--- config.mk ---
export PLATFORM = ihp-sg13g2
export DESIGN_NAME = cpu_run_ctrl_flat
export DESIGN_NICKNAME = d
export VERILOG_FILES = /design/src/rtl/cpu_run_ctrl_if.sv /design/src/rtl/cpu_run_ctrl.sv /design/src/flat_wrapper.sv
export SDC_FILE = /design/constraint.sdc
export NUM_CORES = 1
export LEC_CHECK = 0
export BUFFER_PORTS_ARGS = -buffer_cell sg13g2_buf_2
export CAP_MARGIN = 20
export CORE_MARGIN = 20
export CORE_UTILIZATION = 55
export CTS_CLUSTER_DIAMETER = 80
export CTS_CLUSTER_SIZE = 6
export DETAILED_ROUTE_END_ITERATION = 6
export PLACE_DENSITY = 0.78
export SETUP_SLACK_MARGIN = 0.15
export SLEW_MARGIN = 20
export SYNTH_ARGS = -nofsm -noshare
export SYNTH_HDL_FRONTEND = slang
export SYNTH_SLANG_ARGS = --single-unit
--- constraint.sdc ---
create_clock -name clk -period 6.03 [get_ports clk]
set_clock_uncertainty 0.2 [all_clocks]
set_input_delay 0.603 -clock clk [delete_from_list [all_inputs] [get_ports clk]]
set_output_delay 0.603 -clock clk [all_outputs]
set_load 0.01 [all_outputs]
--- src/rtl/cpu_run_ctrl_if.sv ---
// cpu_run_ctrl_if
// Bundles the run-control request inputs and the status outputs of
// cpu_run_ctrl. clk and reset stay as plain ports on the controller.
//
// Signals:
//   start        one-cycle restart request (controller input)
//   abort        stop request (controller input)
//   cycle_limit  enabled-cycle budget, 0 = unlimited (controller input)
//   halt_pc_en   enable halt-PC stop (controller input)
//   halt_pc      halt address (controller input)
//   pc           current core PC (controller input)
//   cpu_reset    active-high core reset (controller output)
//   cpu_en       core clock enable (controller output)
//   running      high while the core runs (controller output)
//   done         high once a run has stopped (controller output)
//   stop_cause   0 limit, 1 halt-PC, 2 loop, 3 abort (controller output)
//   cycle_count  enabled cycles in the current/last run (controller output)
//   dbg_state    current FSM state (controller output)
//
// Request semantics: there is no ready. start is a single-cycle pulse that
// is acted on only when the controller is in IDLE or DONE and dropped
// otherwise; abort is a level sampled every RESET/RUN cycle and ignored in
// IDLE/DONE. Configuration inputs are only sampled on the accepted start.
interface cpu_run_ctrl_if #(
  parameter int CNT_W = 32,
  parameter int PC_W  = 32
);
  logic             start;
  logic             abort;
  logic [CNT_W-1:0] cycle_limit;
  logic             halt_pc_en;
  logic [PC_W-1:0]  halt_pc;
  logic [PC_W-1:0]  pc;
  logic             cpu_reset;
  logic             cpu_en;
  logic             running;
  logic             done;
  logic [1:0]       stop_cause;
  logic [CNT_W-1:0] cycle_count;
  logic [1:0]       dbg_state;

  modport master (
    output start, abort, cycle_limit, halt_pc_en, halt_pc, pc,
    input  cpu_reset, cpu_en, running, done, stop_cause, cycle_count,
           dbg_state
  );

  modport slave (
    input  start, abort, cycle_limit, halt_pc_en, halt_pc, pc,
    output cpu_reset, cpu_en, running, done, stop_cause, cycle_count,
           dbg_state
  );
endinterface

--- src/rtl/cpu_run_ctrl.sv ---
// cpu_run_ctrl
// Run controller for a core: holds the core in reset for RST_CYCLES after
// start, then enables it until a stop condition (abort, halt-PC match,
// self-loop, cycle limit) and reports the cause and executed-cycle count.
//
// Ports:
//   clk    rising-edge clock
//   reset  asynchronous active-low reset of this block
//   bus    cpu_run_ctrl_if.slave (requests, configuration, status)
//
// cpu_reset/cpu_en/running/done/dbg_state decode the state register only;
// stop_cause and cycle_count are registered.
module cpu_run_ctrl #(
  parameter int CNT_W       = 32,
  parameter int RST_CYCLES  = 2,
  parameter int LOOP_CYCLES = 4,
  parameter int PC_W        = 32
) (
  input  logic           clk,
  input  logic           reset,
  cpu_run_ctrl_if.slave  bus
);

  typedef enum logic [1:0] {
    S_IDLE  = 2'd0,
    S_RESET = 2'd1,
    S_RUN   = 2'd2,
    S_DONE  = 2'd3
  } state_e;

  localparam int RW = (RST_CYCLES > 1) ? $clog2(RST_CYCLES) : 1;
  localparam int LW = $clog2(LOOP_CYCLES + 1);
  localparam logic [RW-1:0] RST_LAST  = RW'(RST_CYCLES - 1);
  localparam logic [LW-1:0] LOOP_LAST = LW'(LOOP_CYCLES);

  state_e           state_q,       state_d;
  logic [RW-1:0]    rst_cnt_q,     rst_cnt_d;
  logic [CNT_W-1:0] limit_q,       limit_d;
  logic             halt_en_q,     halt_en_d;
  logic [PC_W-1:0]  halt_pc_q,     halt_pc_d;
  logic [CNT_W-1:0] cycle_count_q, cycle_count_d;
  logic [1:0]       stop_cause_q,  stop_cause_d;
  logic [PC_W-1:0]  prev_pc_q,     prev_pc_d;
  logic             prev_valid_q,  prev_valid_d;
  logic [LW-1:0]    loop_cnt_q,    loop_cnt_d;

  logic [CNT_W-1:0] cnt_inc;
  logic             pc_same;
  logic [LW-1:0]    loop_cnt_inc;
  logic             loop_hit;
  logic             halt_hit;
  logic             limit_hit;

  // Saturating increment: the count sticks at all-ones.
  assign cnt_inc = (cycle_count_q == '1) ? cycle_count_q
                                         : cycle_count_q + CNT_W'(1);

  // Previous PC is only meaningful after the first RUN cycle of a run.
  assign pc_same      = prev_valid_q && (bus.pc == prev_pc_q);
  assign loop_cnt_inc = pc_same ? loop_cnt_q + LW'(1) : '0;
  assign loop_hit     = pc_same && (loop_cnt_inc == LOOP_LAST);
  assign halt_hit     = halt_en_q && (bus.pc == halt_pc_q);
  // One extra bit so count+1 cannot wrap onto a small limit.
  assign limit_hit    = (limit_q != '0) &&
                        (({1'b0, cycle_count_q} + (CNT_W+1)'(1)) == {1'b0, limit_q});

  always_ff @(posedge clk or negedge reset) begin
    if (!reset) begin
      state_q       <= S_IDLE;
      rst_cnt_q     <= '0;
      limit_q       <= '0;
      halt_en_q     <= 1'b0;
      halt_pc_q     <= '0;
      cycle_count_q <= '0;
      stop_cause_q  <= 2'd0;
      prev_pc_q     <= '0;
      prev_valid_q  <= 1'b0;
      loop_cnt_q    <= '0;
    end else begin
      state_q       <= state_d;
      rst_cnt_q     <= rst_cnt_d;
      limit_q       <= limit_d;
      halt_en_q     <= halt_en_d;
      halt_pc_q     <= halt_pc_d;
      cycle_count_q <= cycle_count_d;
      stop_cause_q  <= stop_cause_d;
      prev_pc_q     <= prev_pc_d;
      prev_valid_q  <= prev_valid_d;
      loop_cnt_q    <= loop_cnt_d;
    end
  end

  always_comb begin
    state_d       = state_q;
    rst_cnt_d     = rst_cnt_q;
    limit_d       = limit_q;
    halt_en_d     = halt_en_q;
    halt_pc_d     = halt_pc_q;
    cycle_count_d = cycle_count_q;
    stop_cause_d  = stop_cause_q;
    prev_pc_d     = prev_pc_q;
    prev_valid_d  = prev_valid_q;
    loop_cnt_d    = loop_cnt_q;

    case (state_q)
      S_IDLE, S_DONE: begin
        if (bus.start) begin
          state_d       = S_RESET;
          rst_cnt_d     = '0;
          limit_d       = bus.cycle_limit;
          halt_en_d     = bus.halt_pc_en;
          halt_pc_d     = bus.halt_pc;
          cycle_count_d = '0;
          stop_cause_d  = 2'd0;
          prev_valid_d  = 1'b0;
          loop_cnt_d    = '0;
        end
      end

      S_RESET: begin
        if (bus.abort) begin
          state_d      = S_DONE;
          stop_cause_d = 2'd3;
        end else if (rst_cnt_q == RST_LAST) begin
          state_d = S_RUN;
        end else begin
          rst_cnt_d = rst_cnt_q + RW'(1);
        end
      end

      S_RUN: begin
        // The stopping cycle is itself an enabled cycle, so it is counted.
        cycle_count_d = cnt_inc;
        prev_pc_d     = bus.pc;
        prev_valid_d  = 1'b1;
        loop_cnt_d    = loop_cnt_inc;
        if (bus.abort) begin
          state_d      = S_DONE;
          stop_cause_d = 2'd3;
        end else if (halt_hit) begin
          state_d      = S_DONE;
          stop_cause_d = 2'd1;
        end else if (loop_hit) begin
          state_d      = S_DONE;
          stop_cause_d = 2'd2;
        end else if (limit_hit) begin
          state_d      = S_DONE;
          stop_cause_d = 2'd0;
        end
      end

      default: state_d = S_IDLE;
    endcase
  end

  assign bus.cpu_reset   = (state_q == S_IDLE) || (state_q == S_RESET);
  assign bus.cpu_en      = (state_q == S_RUN);
  assign bus.running     = (state_q == S_RUN);
  assign bus.done        = (state_q == S_DONE);
  assign bus.stop_cause  = stop_cause_q;
  assign bus.cycle_count = cycle_count_q;
  assign bus.dbg_state   = state_q;

endmodule

--- src/flat_wrapper.sv ---
// flat-port wrapper written by rule: the top's interface ports become plain ports
module cpu_run_ctrl_flat 
#(
  parameter int CNT_W       = 32,
  parameter int RST_CYCLES  = 2,
  parameter int LOOP_CYCLES = 4,
  parameter int PC_W        = 32
)
  (clk, reset, bus_start, bus_abort, bus_cycle_limit, bus_halt_pc_en, bus_halt_pc, bus_pc, bus_cpu_reset, bus_cpu_en, bus_running, bus_done, bus_stop_cause, bus_cycle_count, bus_dbg_state);
  cpu_run_ctrl_if #(.CNT_W(CNT_W), .PC_W(PC_W)) bus_i ();
  input  logic clk;
  input  logic reset;
  input wire logic [$bits(bus_i.start)-1:0] bus_start;
  input wire logic [$bits(bus_i.abort)-1:0] bus_abort;
  input wire logic [$bits(bus_i.cycle_limit)-1:0] bus_cycle_limit;
  input wire logic [$bits(bus_i.halt_pc_en)-1:0] bus_halt_pc_en;
  input wire logic [$bits(bus_i.halt_pc)-1:0] bus_halt_pc;
  input wire logic [$bits(bus_i.pc)-1:0] bus_pc;
  output wire logic [$bits(bus_i.cpu_reset)-1:0] bus_cpu_reset;
  output wire logic [$bits(bus_i.cpu_en)-1:0] bus_cpu_en;
  output wire logic [$bits(bus_i.running)-1:0] bus_running;
  output wire logic [$bits(bus_i.done)-1:0] bus_done;
  output wire logic [$bits(bus_i.stop_cause)-1:0] bus_stop_cause;
  output wire logic [$bits(bus_i.cycle_count)-1:0] bus_cycle_count;
  output wire logic [$bits(bus_i.dbg_state)-1:0] bus_dbg_state;
  assign bus_i.start = bus_start;
  assign bus_i.abort = bus_abort;
  assign bus_i.cycle_limit = bus_cycle_limit;
  assign bus_i.halt_pc_en = bus_halt_pc_en;
  assign bus_i.halt_pc = bus_halt_pc;
  assign bus_i.pc = bus_pc;
  assign bus_cpu_reset = bus_i.cpu_reset;
  assign bus_cpu_en = bus_i.cpu_en;
  assign bus_running = bus_i.running;
  assign bus_done = bus_i.done;
  assign bus_stop_cause = bus_i.stop_cause;
  assign bus_cycle_count = bus_i.cycle_count;
  assign bus_dbg_state = bus_i.dbg_state;
  cpu_run_ctrl #(.CNT_W(CNT_W), .RST_CYCLES(RST_CYCLES), .LOOP_CYCLES(LOOP_CYCLES), .PC_W(PC_W)) u_core (.clk(clk), .reset(reset), .bus(bus_i));
endmodule
# Word level (Yosys, flattened, before mapping)
# Index checks and enable logic that the tools add are counted.
# totals
register_bits,138
word_cells,70
# op_classes
n_addsub,4
n_eq_ne,14
n_mux,26
n_reduce_logical,16
# op_table
cell,count
32-bit == test,2
32-bit two-way mux,2
32-bit case mux with 2 select lines,1
32-bit by 1-bit adder with 33-bit output (second input constant),1
33-bit by 32-bit == test with 1-bit output,1
32-bit by 1-bit adder with 32-bit output (second input constant),1
32-bit == test (second input constant),1
32-bit nonzero test,1
2-bit two-way mux,13
2-bit case mux with 3 select lines,2
3-bit AND reduction,4
2-bit != test (second input constant),4
3-bit two-way mux,2
3-bit case mux with 2 select lines,1
5-bit by 2-bit != test with 1-bit output (second input constant),1
2-bit == test (second input constant),2
1-bit logical AND,4
1-bit case mux with 2 select lines,2
2-bit AND reduction,2
2-bit nonzero test,2
3-bit by 1-bit adder with 3-bit output (second input constant),1
3-bit == test (second input constant),1
1-bit two-way mux,3
3-bit by 2-bit != test with 1-bit output (second input constant),1
other kinds (5),5

# Longest topological paths before layout
# Gate-level depths: netlist of the first run.
# depth
word_depth,9
mapped_depth,11
depth_no_buf,8

# Worst setup path after synthesis of the first run
# OpenSTA, ideal clock, no wires.
# synth_path
path_type,reg2reg
start,register u_core.cycle_count_q[13] (netlist: u_core.bus.cycle_count[13])
end,register u_core.stop_cause_q[0] (netlist: u_core.bus.stop_cause[0])
arrival_time_ps,1913
required_ps,5708
slack_ps,3795
path_stages_with_launch,12
path_buffers,3
path_cell_list,dfrbpq_1 buf_16 and4_1 buf_8 nand4_1 buf_4 nor4_1 xnor2_1 or4_1 or4_1 o21ai_1 mux2_1
# synth_between
elab_chain_len,5
# synth_rtl
item,line,text
start: declaration,cpu_run_ctrl.sv:41,"logic [CNT_W-1:0] cycle_count_q, cycle_count_d;"
start signal: assignment,cpu_run_ctrl.sv:85,cycle_count_q <= cycle_count_d;
32-bit by 1-bit adder with 33-bit output,cpu_run_ctrl.sv:65,"(({1'b0, cycle_count_q} + (CNT_W+1)'(1)) == {1'b0, limit_q});"
33-bit by 32-bit == test with 1-bit output,cpu_run_ctrl.sv:65,
1-bit logical AND,cpu_run_ctrl.sv:64,assign limit_hit = (limit_q != '0) &&
5-bit by 2-bit != test with 1-bit output (no source line),n/a,
3-bit AND reduction (no source line),n/a,
end signal: assignment,cpu_run_ctrl.sv:86,stop_cause_q <= stop_cause_d;
end: declaration,cpu_run_ctrl.sv:42,"logic [1:0] stop_cause_q, stop_cause_d;"
# No other way between the ends.
# A chain may end at the register's enable or synchronous reset.

# Worst setup path in the final report of the first run
# layout_path
start,register u_core.cycle_count_q[13] (netlist: u_core.bus.cycle_count[13])
end,register u_core.cycle_count_q[4] (netlist: u_core.bus.cycle_count[4])
# layout_between
elab_chain_len,3
# layout_rtl
item,line,text
32-bit == test,cpu_run_ctrl.sv:55,assign cnt_inc = (cycle_count_q == '1) ? cycle_count_q
2-bit != test (no source line),n/a,
3-bit AND reduction (no source line),n/a,
# No other way between the ends.

==> summary.txt, run 1 <==
TIMING
-------------------------------------------------------------------------------------
Final setup viols ......................................................            0
Shortest period the worst path allows ..................................      2.64 ns
Least-Margin Pin Slew ..................................................     0.430 ns
Max frequency ..........................................................      378 MHz
Post-route fraction of the period consumed by the critical path ........        43.8%
RSZ-0062 raised after global routing ...................................        false
Worst setup margin .....................................................      3.39 ns
Max-slew violation total from the final report .........................            0
Setup TNS ..............................................................         0 ns
Slew headroom ..........................................................        82.8%
Max-fanout violation count .............................................            1
Final count of hold timing violations ..................................            0

CLOCK NETWORK
-------------------------------------------------------------------------------------
Sinks on the clock net .................................................          138
Number of buffers created by CTS .......................................           49
Maximum clock insertion buffer count ...................................            3
Clock Latency Late Sink ................................................      0.37 ns
Clock slew at reported path FFs ........................................      0.03 ns
Cell at the root of the clock tree .....................................        buf_8
TritonCTS clock tree ...................................................         done
Cts hold-fix bufs ......................................................            0
# H-tree levels ........................................................            5
Setup fix buffers added after clock tree synthesis .....................            0
CTS resizes ............................................................            0

PWR
-------------------------------------------------------------------------------------
Logic gate share of total power ........................................        22.7%
Net switching power ....................................................     0.903 mW
Int Power ..............................................................      3.02 mW
Maximum ir drop on the vdd rail ........................................      3220 µV
Share of total power consumed by net switching .........................        23.0%
Portion of total power attributed to sequential cells ..................        48.6%
Clock Power Share ......................................................        28.7%
Static power due to leakage ............................................       635 nW
Pwr dens ...............................................................   234 nW/µm²

FINAL LAYOUT
-------------------------------------------------------------------------------------
Most frequent standard cell in the layout excluding fill and tap cells .        buf_2
Ant diodes .............................................................            0
Commonest non-fill, non-tap cells in the layout ........................ buf_2 (140), dfrbpq_1 (138), mux2_1 (103)
Net count of the finished layout .......................................         1063
Total area of multi-input combinational cells ..........................     6620 µm²
Share of final-layout standard cells stronger than drive strength 1 ....        20.2%
Storage cell area ......................................................     6760 µm²
Area growth, synth to finish ...........................................        17.9%
Fill cell instance count of the final layout ...........................         1158

SYNTHESIS
-------------------------------------------------------------------------------------
Post-synthesis cell count ..............................................          768
Sequential-to-total area share from yosys stat .........................        47.4%
Syn. warnings ..........................................................            1
Post-synth net total ...................................................          869
Total standard cell area after synthesis ...............................    14300 µm²
Number of unique standard cell types used by synthesis .................           35
Post-Syn Area per Cell .................................................     18.6 µm²
Post-synthesis register bit count ......................................          138

ROUTING
-------------------------------------------------------------------------------------
Metal3 wire len ........................................................     14000 µm
Sum of Metal4 wire segment lengths after detailed routing ..............       756 µm
Router iterations before antenna repair ................................            4
Total number of vias ...................................................         6162
Wire length on Metal2 ..................................................     14400 µm
Final wirelength .......................................................     29200 µm
Detailed Route Iter0 Violations ........................................          277
Residual DRC count .....................................................            0
Wire length per cell after detailed routing ............................      30.1 µm
Final ANT Viol Nets ....................................................            0
Mean number of vias per cell ...........................................         6.35

GLOBAL ROUTE
-------------------------------------------------------------------------------------
Number of global-route vias before repair ..............................         6463
Largest net degree at the start of global routing ......................           17
First-pass GRT wire length .............................................     44500 µm
Remaining global-route overflow ........................................            0
Initial antenna violation count ........................................            0
All-Layer GR Usage .....................................................        9.70%

RUN STATUS
-------------------------------------------------------------------------------------
Outcome ................................................................ finished with violations
Failing checks ......................................................... max-fanout violations

DIE
-------------------------------------------------------------------------------------
Starting density of the core ...........................................        57.2%
Horiz. Die Dim .........................................................       201 µm
Die Area ...............................................................    40400 µm²
Standard-cell row count ................................................           41
I/O pin total ..........................................................          141
Die Height .............................................................       201 µm
CORE AREA ..............................................................    24900 µm²
Number of tap cells inserted ...........................................            0

SETUP PATH
-------------------------------------------------------------------------------------
Capturing element type of the critical path ............................     register
Start-to-end type of the worst setup path ..............................   reg -> reg
Worst Setup Start Kind .................................................     register
Worst endpoint required time ...........................................      6.06 ns
Arrival time of the worst setup path ...................................      2.67 ns
Crit Path Max Fanout ...................................................            8

PLACEMENT
-------------------------------------------------------------------------------------
Placed wire-length estimate ............................................     22700 µm
Final weighted congestion in routability-driven placement ..............        0.556
Buffers on Ports .......................................................          140
Worst setup slack before clock tree synthesis ..........................      3.46 ns

MIN PATH
-------------------------------------------------------------------------------------
Worst min path class ...................................................   reg -> reg

RUN
-------------------------------------------------------------------------------------
Number of max-cap violations ...........................................            0

==> worst paths after layout <==
kind | from | cells after the start | slack (ns) | end
min in group asynchronous | reset | 1 | 0.26 | u_core.limit_q[10]$_DFFE_PN0P_
max in group asynchronous | reset | 6 | 4.21 | u_core.prev_pc_q[10]$_DFFE_PN0P_
worst min-delay path | u_core.bus.stop_cause[1]$_DFFE_PN0P_ | 1 | 0.12 | u_core.bus.stop_cause[1]$_DFFE_PN0P_
worst max-delay path | u_core.bus.cycle_count[13]$_DFFE_PN0P_ | 9 | 3.39 | u_core.bus.cycle_count[4]$_DFFE_PN0P_
worst max register to register | u_core.bus.cycle_count[13]$_DFFE_PN0P_ | 9 | 3.39 | u_core.bus.cycle_count[4]$_DFFE_PN0P_
worst min register to register | u_core.bus.stop_cause[1]$_DFFE_PN0P_ | 1 | 0.12 | u_core.bus.stop_cause[1]$_DFFE_PN0P_
==> cells in the mapped netlist <==
cell type  count  share of area, %
dfrbpq_1     138                47
mux2_1       103                13
xnor2_1       77               7.8
o21ai_1       64               4.1
nand4_1       38               2.9
nor2_1        36               1.8
a21oi_1       31               2.0
buf_1         30               1.5
nand2_1       30               1.5
nand3_1       24               1.5
inv_1         18              0.69
xor2_1        18               1.8
nor3_1        17               1.1
buf_2         16               1.0
nand2b_1      16               1.0
and2_1        12              0.76
nor4_1        12              0.92
a21o_1        10              0.89
buf_8         10               1.7
nor2b_1       10              0.64
buf_4          9              0.92
or4_1          9              0.92
or2_1          8              0.51
nand3b_1       7              0.62
and3_1         6              0.53
a221oi_1       4              0.41
and4_1         4              0.41
nor4_2         3              0.46
or3_1          2              0.18
a22oi_1        1             0.076
and4_2         1              0.11
buf_16         1              0.32
mux2_2         1              0.14
nor2_2         1             0.076
or3_2          1              0.10
==> through the flow <==
stage | utilization (%) | power [mW] | std cells | hold WS (ns) | instance area, µm²
final | 67.5 | 3.93 | 970 | 0.119 | 16800
after detailed placement | 61.2 | 2.80 | 911 | 0.113 | 15300
after CTS | 67.5 | 3.93 | 970 | 0.120 | 16800
after floorplan | - | 2.55 | 768 | 0.0923 | 14300
after global placement | 61.2 | 2.78 | 911 | 0.110 | 15300
after global routing | 67.5 | 4.09 | 970 | 0.130 | 16800
==> power by group through the flow <==
stage / Combinational, mW / Clock (mW) / Sequential, mW
after floorplan: 0.686 / 0 / 1.86
after global placement: 0.869 / 0 / 1.91
after detailed placement: 0.885 / 0 / 1.91
after CTS: 0.894 / 1.13 / 1.91
after global routing: 0.977 / 1.17 / 1.94
final: 0.893 / 1.13 / 1.91
==> worst max-delay path, stage by stage (launching register included) <==
cell and delay [ns]:
dfrbpq_1 0.27, and4_1 0.30, nand4_1 0.40, nor4_2 0.39, nand3_1 0.15, a21oi_1 0.20, buf_1 0.23, buf_1 0.21
o21ai_1 0.10, o21ai_1 0.05
==> layout make-up <==
type                            count  share of cell area, %
Sequential cell                   138                   40.2
Multi-Input combinational cell    546                   39.4
Timing Repair Buffer              209                   10.5
Clock buffer                       49                   8.95
Inverter                           18                  0.583
Clock inverter                     10                  0.324
==> registers in the layout (all words and copies together) (netlist names) <==
| signal | cells |
|---|---|
| u_core.halt_en_q | 1 |
| u_core.loop_cnt_q | 3 |
| u_core.limit_q | 32 |
| u_core.rst_cnt_q | 1 |
| u_core.bus.dbg_state | 2 |
| u_core.prev_pc_q | 32 |
| u_core.halt_pc_q | 32 |
| u_core.bus.cycle_count | 32 |
| u_core.bus.stop_cause | 2 |
| u_core.prev_valid_q | 1 |
==> layer usage <==
| layer | track usage (%) | part of all wire, % | vias up |
|---|---|---|---|
| Metal5 | 0 | 0.038 | - |
| Metal1 | - | - | 3199 |
| Metal3 | 16.9 | 48 | 124 |
| Metal2 | 22.5 | 49 | 2837 |
| Metal4 | 0 | 2.6 | 2 |
==> cells by family after synthesis <==
logic type	after synthesis	share of synthesized area (%)
AO/OA/AOI/OAI	110	7.42
XOR/XNOR	95	9.67
buffers and inverters	84	6.12
multiplexers	104	13.2
AND/OR/NAND/NOR	237	16.1
flip-flops	138	47.4
(Power assumes the default switching activity.)
==> inputs of run 2 (changes only) <==
--- a/config.mk
+++ b/config.mk
@@ -8,7 +8,7 @@
 export BUFFER_PORTS_ARGS = -buffer_cell sg13g2_buf_2
 export CAP_MARGIN = 20
 export CORE_MARGIN = 20
-export CORE_UTILIZATION = 55
+export CORE_UTILIZATION = 52
 export CTS_CLUSTER_DIAMETER = 80
 export CTS_CLUSTER_SIZE = 6
 export DETAILED_ROUTE_END_ITERATION = 6
==> constraint.sdc (replaced) <==
create_clock -name clk -period 2.31 [get_ports clk]
set_clock_uncertainty 0.2 [all_clocks]
set_input_delay 0.231 -clock clk [delete_from_list [all_inputs] [get_ports clk]]
set_output_delay 0.231 -clock clk [all_outputs]
set_load 0.01 [all_outputs]
==> run 2 against run 1 <==
The flow still finishes with violations (max-fanout violations). Clock-buffer cell count unchanged. Register-to-register slack got worse by 3.2 ns. Combinational power increased to 2.9 times the previous value. Flip-flop and latch count unchanged. Utilization increased by 3.7 points. Final area increased by 14%. Sequential power increased to 2.6 times the previous value. Hold slack got worse by 0.0052 ns. First-iteration DRC count increased by 30%. Routed wire length increased by 22%. Global-route usage increased by 1.3 points. Sequential share of layout area decreased by 4.7 points. Highest routed layer unchanged.
==> summary.txt, run 2 (same netlist as run 1, synthesis figures left out) <==
DIE
-------------------------------------------------------------------------------------
Number of tap cells inserted ...........................................            0   unchanged
Standard-cell row count ................................................           43   +4.9%
I/O pin total ..........................................................          141   unchanged
Starting density of the core ...........................................        53.1%   -4.1 points
Die Height .............................................................       206 µm   +2.3%
CORE AREA ..............................................................    26800 µm²   +7.7%
Horiz. Die Dim .........................................................       206 µm   +2.3%
Die Area ...............................................................    42300 µm²   +4.6%

CLOCK NETWORK
-------------------------------------------------------------------------------------
TritonCTS clock tree ...................................................         done
# H-tree levels ........................................................            5   unchanged
Cell at the root of the clock tree .....................................        buf_8
Clock slew at reported path FFs ........................................      0.03 ns   about the same
Number of buffers created by CTS .......................................           49   unchanged
Maximum clock insertion buffer count ...................................            3   unchanged
Clock Latency Late Sink ................................................      0.37 ns   about the same
Sinks on the clock net .................................................          138   unchanged

FINAL LAYOUT
-------------------------------------------------------------------------------------
Net count of the finished layout .......................................         1224   +15%
Ant diodes .............................................................            0   unchanged
Post-Route Utilization .................................................        71.2%   +3.7 points
Most frequent standard cell in the layout excluding fill and tap cells .        buf_2
Area growth, synth to finish ...........................................        33.9%
Share of final-layout standard cells stronger than drive strength 1 ....        22.1%   +1.9 points
Commonest non-fill, non-tap cells in the layout ........................ buf_2 (163), dfrbpq_1 (123), mux2_1 (103), buf_1 (103), dlygate4sd3_1 (101)
Cell Count, Final, Fillers Out .........................................         1131   +17%

ROUTING
-------------------------------------------------------------------------------------
Mean number of vias per cell ...........................................         6.35   about the same
Final wirelength .......................................................     35500 µm   +22%
Final ANT Viol Nets ....................................................            0   unchanged
Router iterations before antenna repair ................................            5   +1
Wire length on Metal2 ..................................................     18400 µm   +28%
Residual DRC count .....................................................            0   unchanged
Detailed Route Iter0 Violations ........................................          361   +30%
Sum of Metal4 wire segment lengths after detailed routing ..............      2530 µm   +240%
Total number of vias ...................................................         7183   +17%
Wire length per cell after detailed routing ............................      31.4 µm   +4.4%
Metal3 wire len ........................................................     14500 µm   +3.5%

PWR
-------------------------------------------------------------------------------------
Pwr dens ...............................................................   555 nW/µm²   +140%
Maximum ir drop on the vdd rail ........................................     17200 µV   +430%
Total power ............................................................      10.6 mW   +170%
Static power due to leakage ............................................       670 nW   +5.5%

RUN STATUS
-------------------------------------------------------------------------------------
Failing checks ......................................................... max-fanout violations
Outcome ................................................................ finished with violations

SETUP PATH
-------------------------------------------------------------------------------------
Capturing element type of the critical path ............................     register
Origin of the critical flop-to-flop path ............................... u_core.bus.cycle_count[5]$_DFFE_PN0P_
CP startpoint .......................................................... u_core.bus.cycle_count[5]$_DFFE_PN0P_
Worst endpoint required time ...........................................      2.36 ns   -3.70 ns
Worst Setup Start Kind .................................................     register
Start-to-end type of the worst setup path ..............................   reg -> reg
Crit Path Max Fanout ...................................................            4   -4
Arrival time of the worst setup path ...................................      2.13 ns   -0.54 ns

TIMING
-------------------------------------------------------------------------------------
Final setup viols ......................................................            0   unchanged
Setup TNS ..............................................................         0 ns   unchanged
Shortest period the worst path allows ..................................      2.08 ns   -0.561 ns
Slew headroom ..........................................................        86.8%   +4.0 points
Least-Margin Pin Slew ..................................................     0.330 ns   -0.0999 ns
Max-fanout violation count .............................................            1   unchanged
Max frequency ..........................................................      480 MHz   +27%
Worst setup margin .....................................................     0.229 ns   -3.16 ns
RSZ-0062 raised after global routing ...................................         true
Max-slew violation total from the final report .........................            0   unchanged
Post-route fraction of the period consumed by the critical path ........        90.1%   +46 points
Final count of hold timing violations ..................................            0   unchanged

PLACEMENT
-------------------------------------------------------------------------------------
Final weighted congestion in routability-driven placement ..............        0.550   -1.2%
Placed wire-length estimate ............................................     23400 µm   +3.1%
Buffers on Ports .......................................................          140   unchanged
Cell total after placement .............................................          934   +2.5%
Worst setup slack before clock tree synthesis ..........................    0.0457 ns   -3.42 ns

MIN PATH
-------------------------------------------------------------------------------------
Worst min path class ...................................................   reg -> reg
Hold Startpoint ........................................................ u_core.bus.stop_cause[1]$_DFFE_PN0P_

GLOBAL ROUTE
-------------------------------------------------------------------------------------
Metal4 routing resource usage after global routing .....................        1.13%   +1.1 points
Initial antenna violation count ........................................            0   unchanged
Metal3 Use GR ..........................................................        15.9%   -0.99 points
Largest net degree at the start of global routing ......................           17   unchanged
First-pass GRT wire length .............................................     52100 µm   +17%
Remaining global-route overflow ........................................            0   unchanged
GRT busiest layer ......................................................       Metal2
Number of global-route vias before repair ..............................         7216   +12%
All-Layer GR Usage .....................................................        11.0%   +1.3 points
Global Route Metal2 Usage ..............................................        28.6%   +6.2 points

RUN
-------------------------------------------------------------------------------------
Number of max-cap violations ...........................................            0   unchanged

run 2: worst paths after layout:
check | end | cells after the start | slack, ns
worst max-delay path | u_core.bus.stop_cause[0]$_DFFE_PN0P_ | 9 | 0.23
worst min-delay path | u_core.bus.stop_cause[1]$_DFFE_PN0P_ | 1 | 0.11
worst max register to register | u_core.bus.stop_cause[0]$_DFFE_PN0P_ | 9 | 0.23
worst min register to register | u_core.bus.stop_cause[1]$_DFFE_PN0P_ | 1 | 0.11
max in group asynchronous | u_core.prev_pc_q[23]$_DFFE_PN0P_ | 5 | 0.93
min in group asynchronous | u_core.limit_q[15]$_DFFE_PN0P_ | 2 | 0.29
run 2: what timing repair did:
item                                   CTS  global route
endpoints found under the hold margin  102             0
resized for setup                        4            38
hold buffers                           101             0
setup endpoints to repair                2            26
setup buffers                            9            28
pin swaps                                5            32
run 2: report_power, final:
part	switching, mW	internal (mW)
Combinational	1.17	1.42
Clock	0.917	2.06
Sequential	0.487	4.55
Total	2.57	8.03
run 2: area by class of cell:
cell class                      count  area [µm²]
Clock buffer                       49        1500
Sequential cell                   138        6790
Multi-Input combinational cell    546        6710
Clock inverter                     10        54.4
Fill cell                        1086        7740
Timing Repair Buffer              370        3940
Inverter                           18        99.8
run 2: worst max-delay path, cell delays in order, from the launching register on:
cell      delay (ns)
dfrbpq_2        0.19
nand3_1         0.14
buf_2           0.12
nor4_2          0.20
a21o_1          0.17
nand4_1         0.18
or4_1           0.20
or4_1           0.22
o21ai_1         0.15
mux2_1          0.19
run 2: metrics by stage:
stage | cell area (µm²) | hold WS, ns
global route | 19100 | 0.121
detailed placement | 15400 | 0.109
CTS | 18800 | 0.116
global placement | 15400 | 0.113
finish | 19100 | 0.114
floorplan | 14300 | 0.0923
run 2: per-layer routing:
layer | part of all wire (%) | vias up
Metal1 | - | 3538
Metal2 | 52 | 3325
Metal3 | 41 | 314
Metal4 | 7.1 | 6
Metal5 | 0.12 | -
==> inputs of run 3 (changes only) <==
--- a/config.mk
+++ b/config.mk
@@ -8,11 +8,11 @@
 export BUFFER_PORTS_ARGS = -buffer_cell sg13g2_buf_2
 export CAP_MARGIN = 20
 export CORE_MARGIN = 20
-export CORE_UTILIZATION = 52
+export CORE_UTILIZATION = 31
 export CTS_CLUSTER_DIAMETER = 80
 export CTS_CLUSTER_SIZE = 6
 export DETAILED_ROUTE_END_ITERATION = 6
-export PLACE_DENSITY = 0.78
+export PLACE_DENSITY = 0.5
 export SETUP_SLACK_MARGIN = 0.15
 export SLEW_MARGIN = 20
 export SYNTH_ARGS = -nofsm -noshare
==> constraint.sdc (replaced) <==
create_clock -name clk -period 1.7 [get_ports clk]
set_clock_uncertainty 0.2 [all_clocks]
set_input_delay 0.17 -clock clk [delete_from_list [all_inputs] [get_ports clk]]
set_output_delay 0.17 -clock clk [all_outputs]
set_load 0.01 [all_outputs]
==> run 3 against run 2 <==
The flow finishes with violations (max-fanout violations, negative setup slack). Clock-buffer cell count increased by 3. Global-route usage is 3.6 points lower. Via count grew 0.85%. Die area is 53% higher. Largest power group unchanged.
==> summary.txt, run 3 (same netlist as run 1, synthesis figures left out) <==
CLOCK NETWORK
-------------------------------------------------------------------------------------
Cell at the root of the clock tree .....................................        buf_8
Sinks on the clock net .................................................          138   unchanged
# H-tree levels ........................................................            5   unchanged
TritonCTS clock tree ...................................................         done
Number of buffers created by CTS .......................................           49   unchanged
Clock slew at reported path FFs ........................................      0.03 ns   about the same
Clock Latency Late Sink ................................................      0.37 ns   about the same
Maximum clock insertion buffer count ...................................            3   unchanged

SETUP PATH
-------------------------------------------------------------------------------------
Critical Path Max Stage Delay ..........................................      0.25 ns   +0.03 ns
Start-to-end type of the worst setup path ..............................   reg -> reg
Arrival time of the worst setup path ...................................      2.17 ns   +0.04 ns
Origin of the critical flop-to-flop path ............................... u_core.bus.cycle_count[14]$_DFFE_PN0P_
Worst Setup Start Kind .................................................     register
Critical path's most frequent cell .....................................        or4_1
WP depth ...............................................................           11   +2
Slowest cell on the critical path ......................................        or4_1
Capturing point of the worst reg2reg path .............................. u_core.bus.stop_cause[0]$_DFFE_PN0P_
Reg2reg path depth .....................................................           11   +2
Crit Path Max Fanout ...................................................            4   unchanged
Capturing element type of the critical path ............................     register
CP startpoint .......................................................... u_core.bus.cycle_count[14]$_DFFE_PN0P_
Critical-path cell list ................................................ buf_2 -> and4_2 -> nand4_1 -> buf_4 -> nor4_2 -> buf_1 -> xnor2_1 -> or4_1 -> or4_1 -> o21ai_1 -> mux2_1
Worst endpoint required time ...........................................      1.75 ns   -0.61 ns
Slack of the worst reg-to-reg path .....................................     -0.42 ns   -0.65 ns
Largest delay contributor family on the critical path .................. simple AND/OR/NAND/NOR gates
Worst path bufs/invs ...................................................            3   +2
Capture point of the worst path ........................................ u_core.bus.stop_cause[0]$_DFFE_PN0P_

TIMING
-------------------------------------------------------------------------------------
Worst setup margin .....................................................    -0.417 ns   -0.646 ns
Worst hold-check slack .................................................     0.116 ns   +0.00267 ns
Slew headroom ..........................................................        85.6%   -1.3 points
Final setup viols ......................................................           34   +34
RSZ-0062 raised after global routing ...................................         true
Max-fanout violation count .............................................            1   unchanged
Shortest period the worst path allows ..................................      2.12 ns   +0.0357 ns
Post-route fraction of the period consumed by the critical path ........         125%   +34 points
Final count of hold timing violations ..................................            0   unchanged
Max frequency ..........................................................      472 MHz   -1.7%
Least-Margin Pin Slew ..................................................     0.362 ns   +0.0318 ns
Max-slew violation total from the final report .........................            0   unchanged

ROUTING
-------------------------------------------------------------------------------------
Total number of vias ...................................................         7244   +0.85%
Wire length on Metal2 ..................................................     19500 µm   +5.5%
Router iterations before antenna repair ................................            4   -1
Mean number of vias per cell ...........................................         5.54   -13%
Final wirelength .......................................................     36200 µm   +2.0%
Sum of Metal4 wire segment lengths after detailed routing ..............       611 µm   -76%
Residual DRC count .....................................................            0   unchanged
Highest metal layer used by the detailed router ........................       Metal4
Detailed Route Iter0 Violations ........................................          266   -26%
Metal3 wire len ........................................................     16100 µm   +11%
Wire length per cell after detailed routing ............................      27.7 µm   -12%
Final ANT Viol Nets ....................................................            0   unchanged

GLOBAL ROUTE
-------------------------------------------------------------------------------------
Largest net degree at the start of global routing ......................           17   unchanged
Remaining global-route overflow ........................................            0   unchanged
All-Layer GR Usage .....................................................        7.43%   -3.6 points
First-pass GRT wire length .............................................     54800 µm   +5.2%
Initial antenna violation count ........................................            0   unchanged
Number of global-route vias before repair ..............................         7853   +8.8%

FINAL LAYOUT
-------------------------------------------------------------------------------------
Ant diodes .............................................................            0   unchanged
Area growth, synth to finish ...........................................        46.1%
Most frequent standard cell in the layout excluding fill and tap cells .        buf_1
Cell Count, Final, Fillers Out .........................................         1307   +16%
Post-Route Utilization .................................................        46.0%   -25 points
Net count of the finished layout .......................................         1397   +14%
Commonest non-fill, non-tap cells in the layout ........................ buf_1 (229), buf_2 (191), dfrbpq_1 (122)
Share of final-layout standard cells stronger than drive strength 1 ....        23.9%   +1.8 points

RUN STATUS
-------------------------------------------------------------------------------------
Outcome ................................................................ finished with violations
Failing checks ......................................................... max-fanout violations, negative setup slack

PLACEMENT
-------------------------------------------------------------------------------------
Placed wire-length estimate ............................................     27900 µm   +19%
Buffers on Ports .......................................................          140   unchanged
Cell total after placement .............................................         1116   +19%
Final weighted congestion in routability-driven placement ..............        0.542   -1.4%

DIE
-------------------------------------------------------------------------------------
Horiz. Die Dim .........................................................       254 µm   +24%
Starting density of the core ...........................................        31.5%   -22 points
Number of tap cells inserted ...........................................            0   unchanged
Standard-cell row count ................................................           56   +30%
I/O pin total ..........................................................          141   unchanged
Die Height .............................................................       254 µm   +24%
CORE AREA ..............................................................    45300 µm²   +69%
Die Area ...............................................................    64700 µm²   +53%

PWR
-------------------------------------------------------------------------------------
Pwr dens ...............................................................   718 nW/µm²   +29%
Maximum ir drop on the vdd rail ........................................      5440 µV   -68%
Static power due to leakage ............................................      1690 nW   +150%

MIN PATH
-------------------------------------------------------------------------------------
Worst min path class ...................................................   reg -> reg

RUN
-------------------------------------------------------------------------------------
Number of max-cap violations ...........................................            0   unchanged

==> run 3: cell count changes in the layout (fill, tap and decap cells not counted), sizes merged <==
| cell | delta |
|---|---|
| buf | +176 |
==> run 3: what timing repair did <==
item,4_1_cts,5_1_grt
hold buffers,101,0
setup buffers,23,5
endpoints found under the hold margin,114,0
pin swaps,19,10
endpoints found under the setup margin,41,81
resized for setup,20,36
==> run 3: worst reg2reg max path: stages (launching register included) <==
cell	delay [ns]
dfrbpq_1	0.18
buf_2	0.09
and4_2	0.19
nand4_1	0.15
buf_4	0.13
nor4_2	0.10
buf_1	0.11
xnor2_1	0.07
or4_1	0.17
or4_1	0.25
o21ai_1	0.17
mux2_1	0.19
==> run 3: final cells by class <==
cell class                      count  area, µm²
Fill cell                        2701      24500
Sequential cell                   138       6790
Multi-Input combinational cell    546       6750
Timing Repair Buffer              543       5600
Clock buffer                       52       1530
Inverter                           18        103
Clock inverter                     10       54.4
==> run 3: how the worst min path moves through the flow <==
stage | from | endpoint | slack (ns) | depth (start not counted)
after floorplan | reset | u_core.bus.cycle_count[10]$_DFFE_PN0P_ | 0.07 | 0
after global placement | u_core.bus.stop_cause[0]$_DFFE_PN0P_ | u_core.bus.stop_cause[0]$_DFFE_PN0P_ | 0.11 | 1
after detailed placement | u_core.bus.stop_cause[0]$_DFFE_PN0P_ | u_core.bus.stop_cause[0]$_DFFE_PN0P_ | 0.11 | 1
after CTS | bus_cycle_limit[17] | u_core.limit_q[17]$_DFFE_PN0P_ | 0.12 | 4
after global routing | bus_halt_pc[21] | u_core.halt_pc_q[21]$_DFFE_PN0P_ | 0.12 | 3
final | u_core.bus.stop_cause[0]$_DFFE_PN0P_ | u_core.bus.stop_cause[0]$_DFFE_PN0P_ | 0.12 | 1
==> run 3: through the flow <==
step	TNS, ns	setup WS [ns]	instance area [µm²]	power, mW
2_1_floorplan	-2.91	-0.311	14500	9.19
3_3_place_gp	-7.56	-0.421	17100	10.6
3_5_place_dp	-7.29	-0.417	17100	10.6
4_1_cts	-6.58	-0.409	20600	15.0
5_1_grt	-12.29	-0.543	20800	15.7
6_report	-7.38	-0.417	20800	15.0
==> run 3: power breakdown <==
| part | switching (mW) | total, mW | internal, mW |
|---|---|---|---|
| registers | 0.565 | 6.75 | 6.18 |
| logic | 1.69 | 4.11 | 2.42 |
| clock network | 1.27 | 4.10 | 2.83 |
| total | 3.53 | 15.0 | 11.4 |
==> run 3: routing by layer <==
metal | up-vias | GRT usage (%)
Metal5 | - | 0
Metal2 | 3268 | 18.3
Metal4 | 0 | 0
Metal1 | 3883 | -
Metal3 | 93 | 12.0
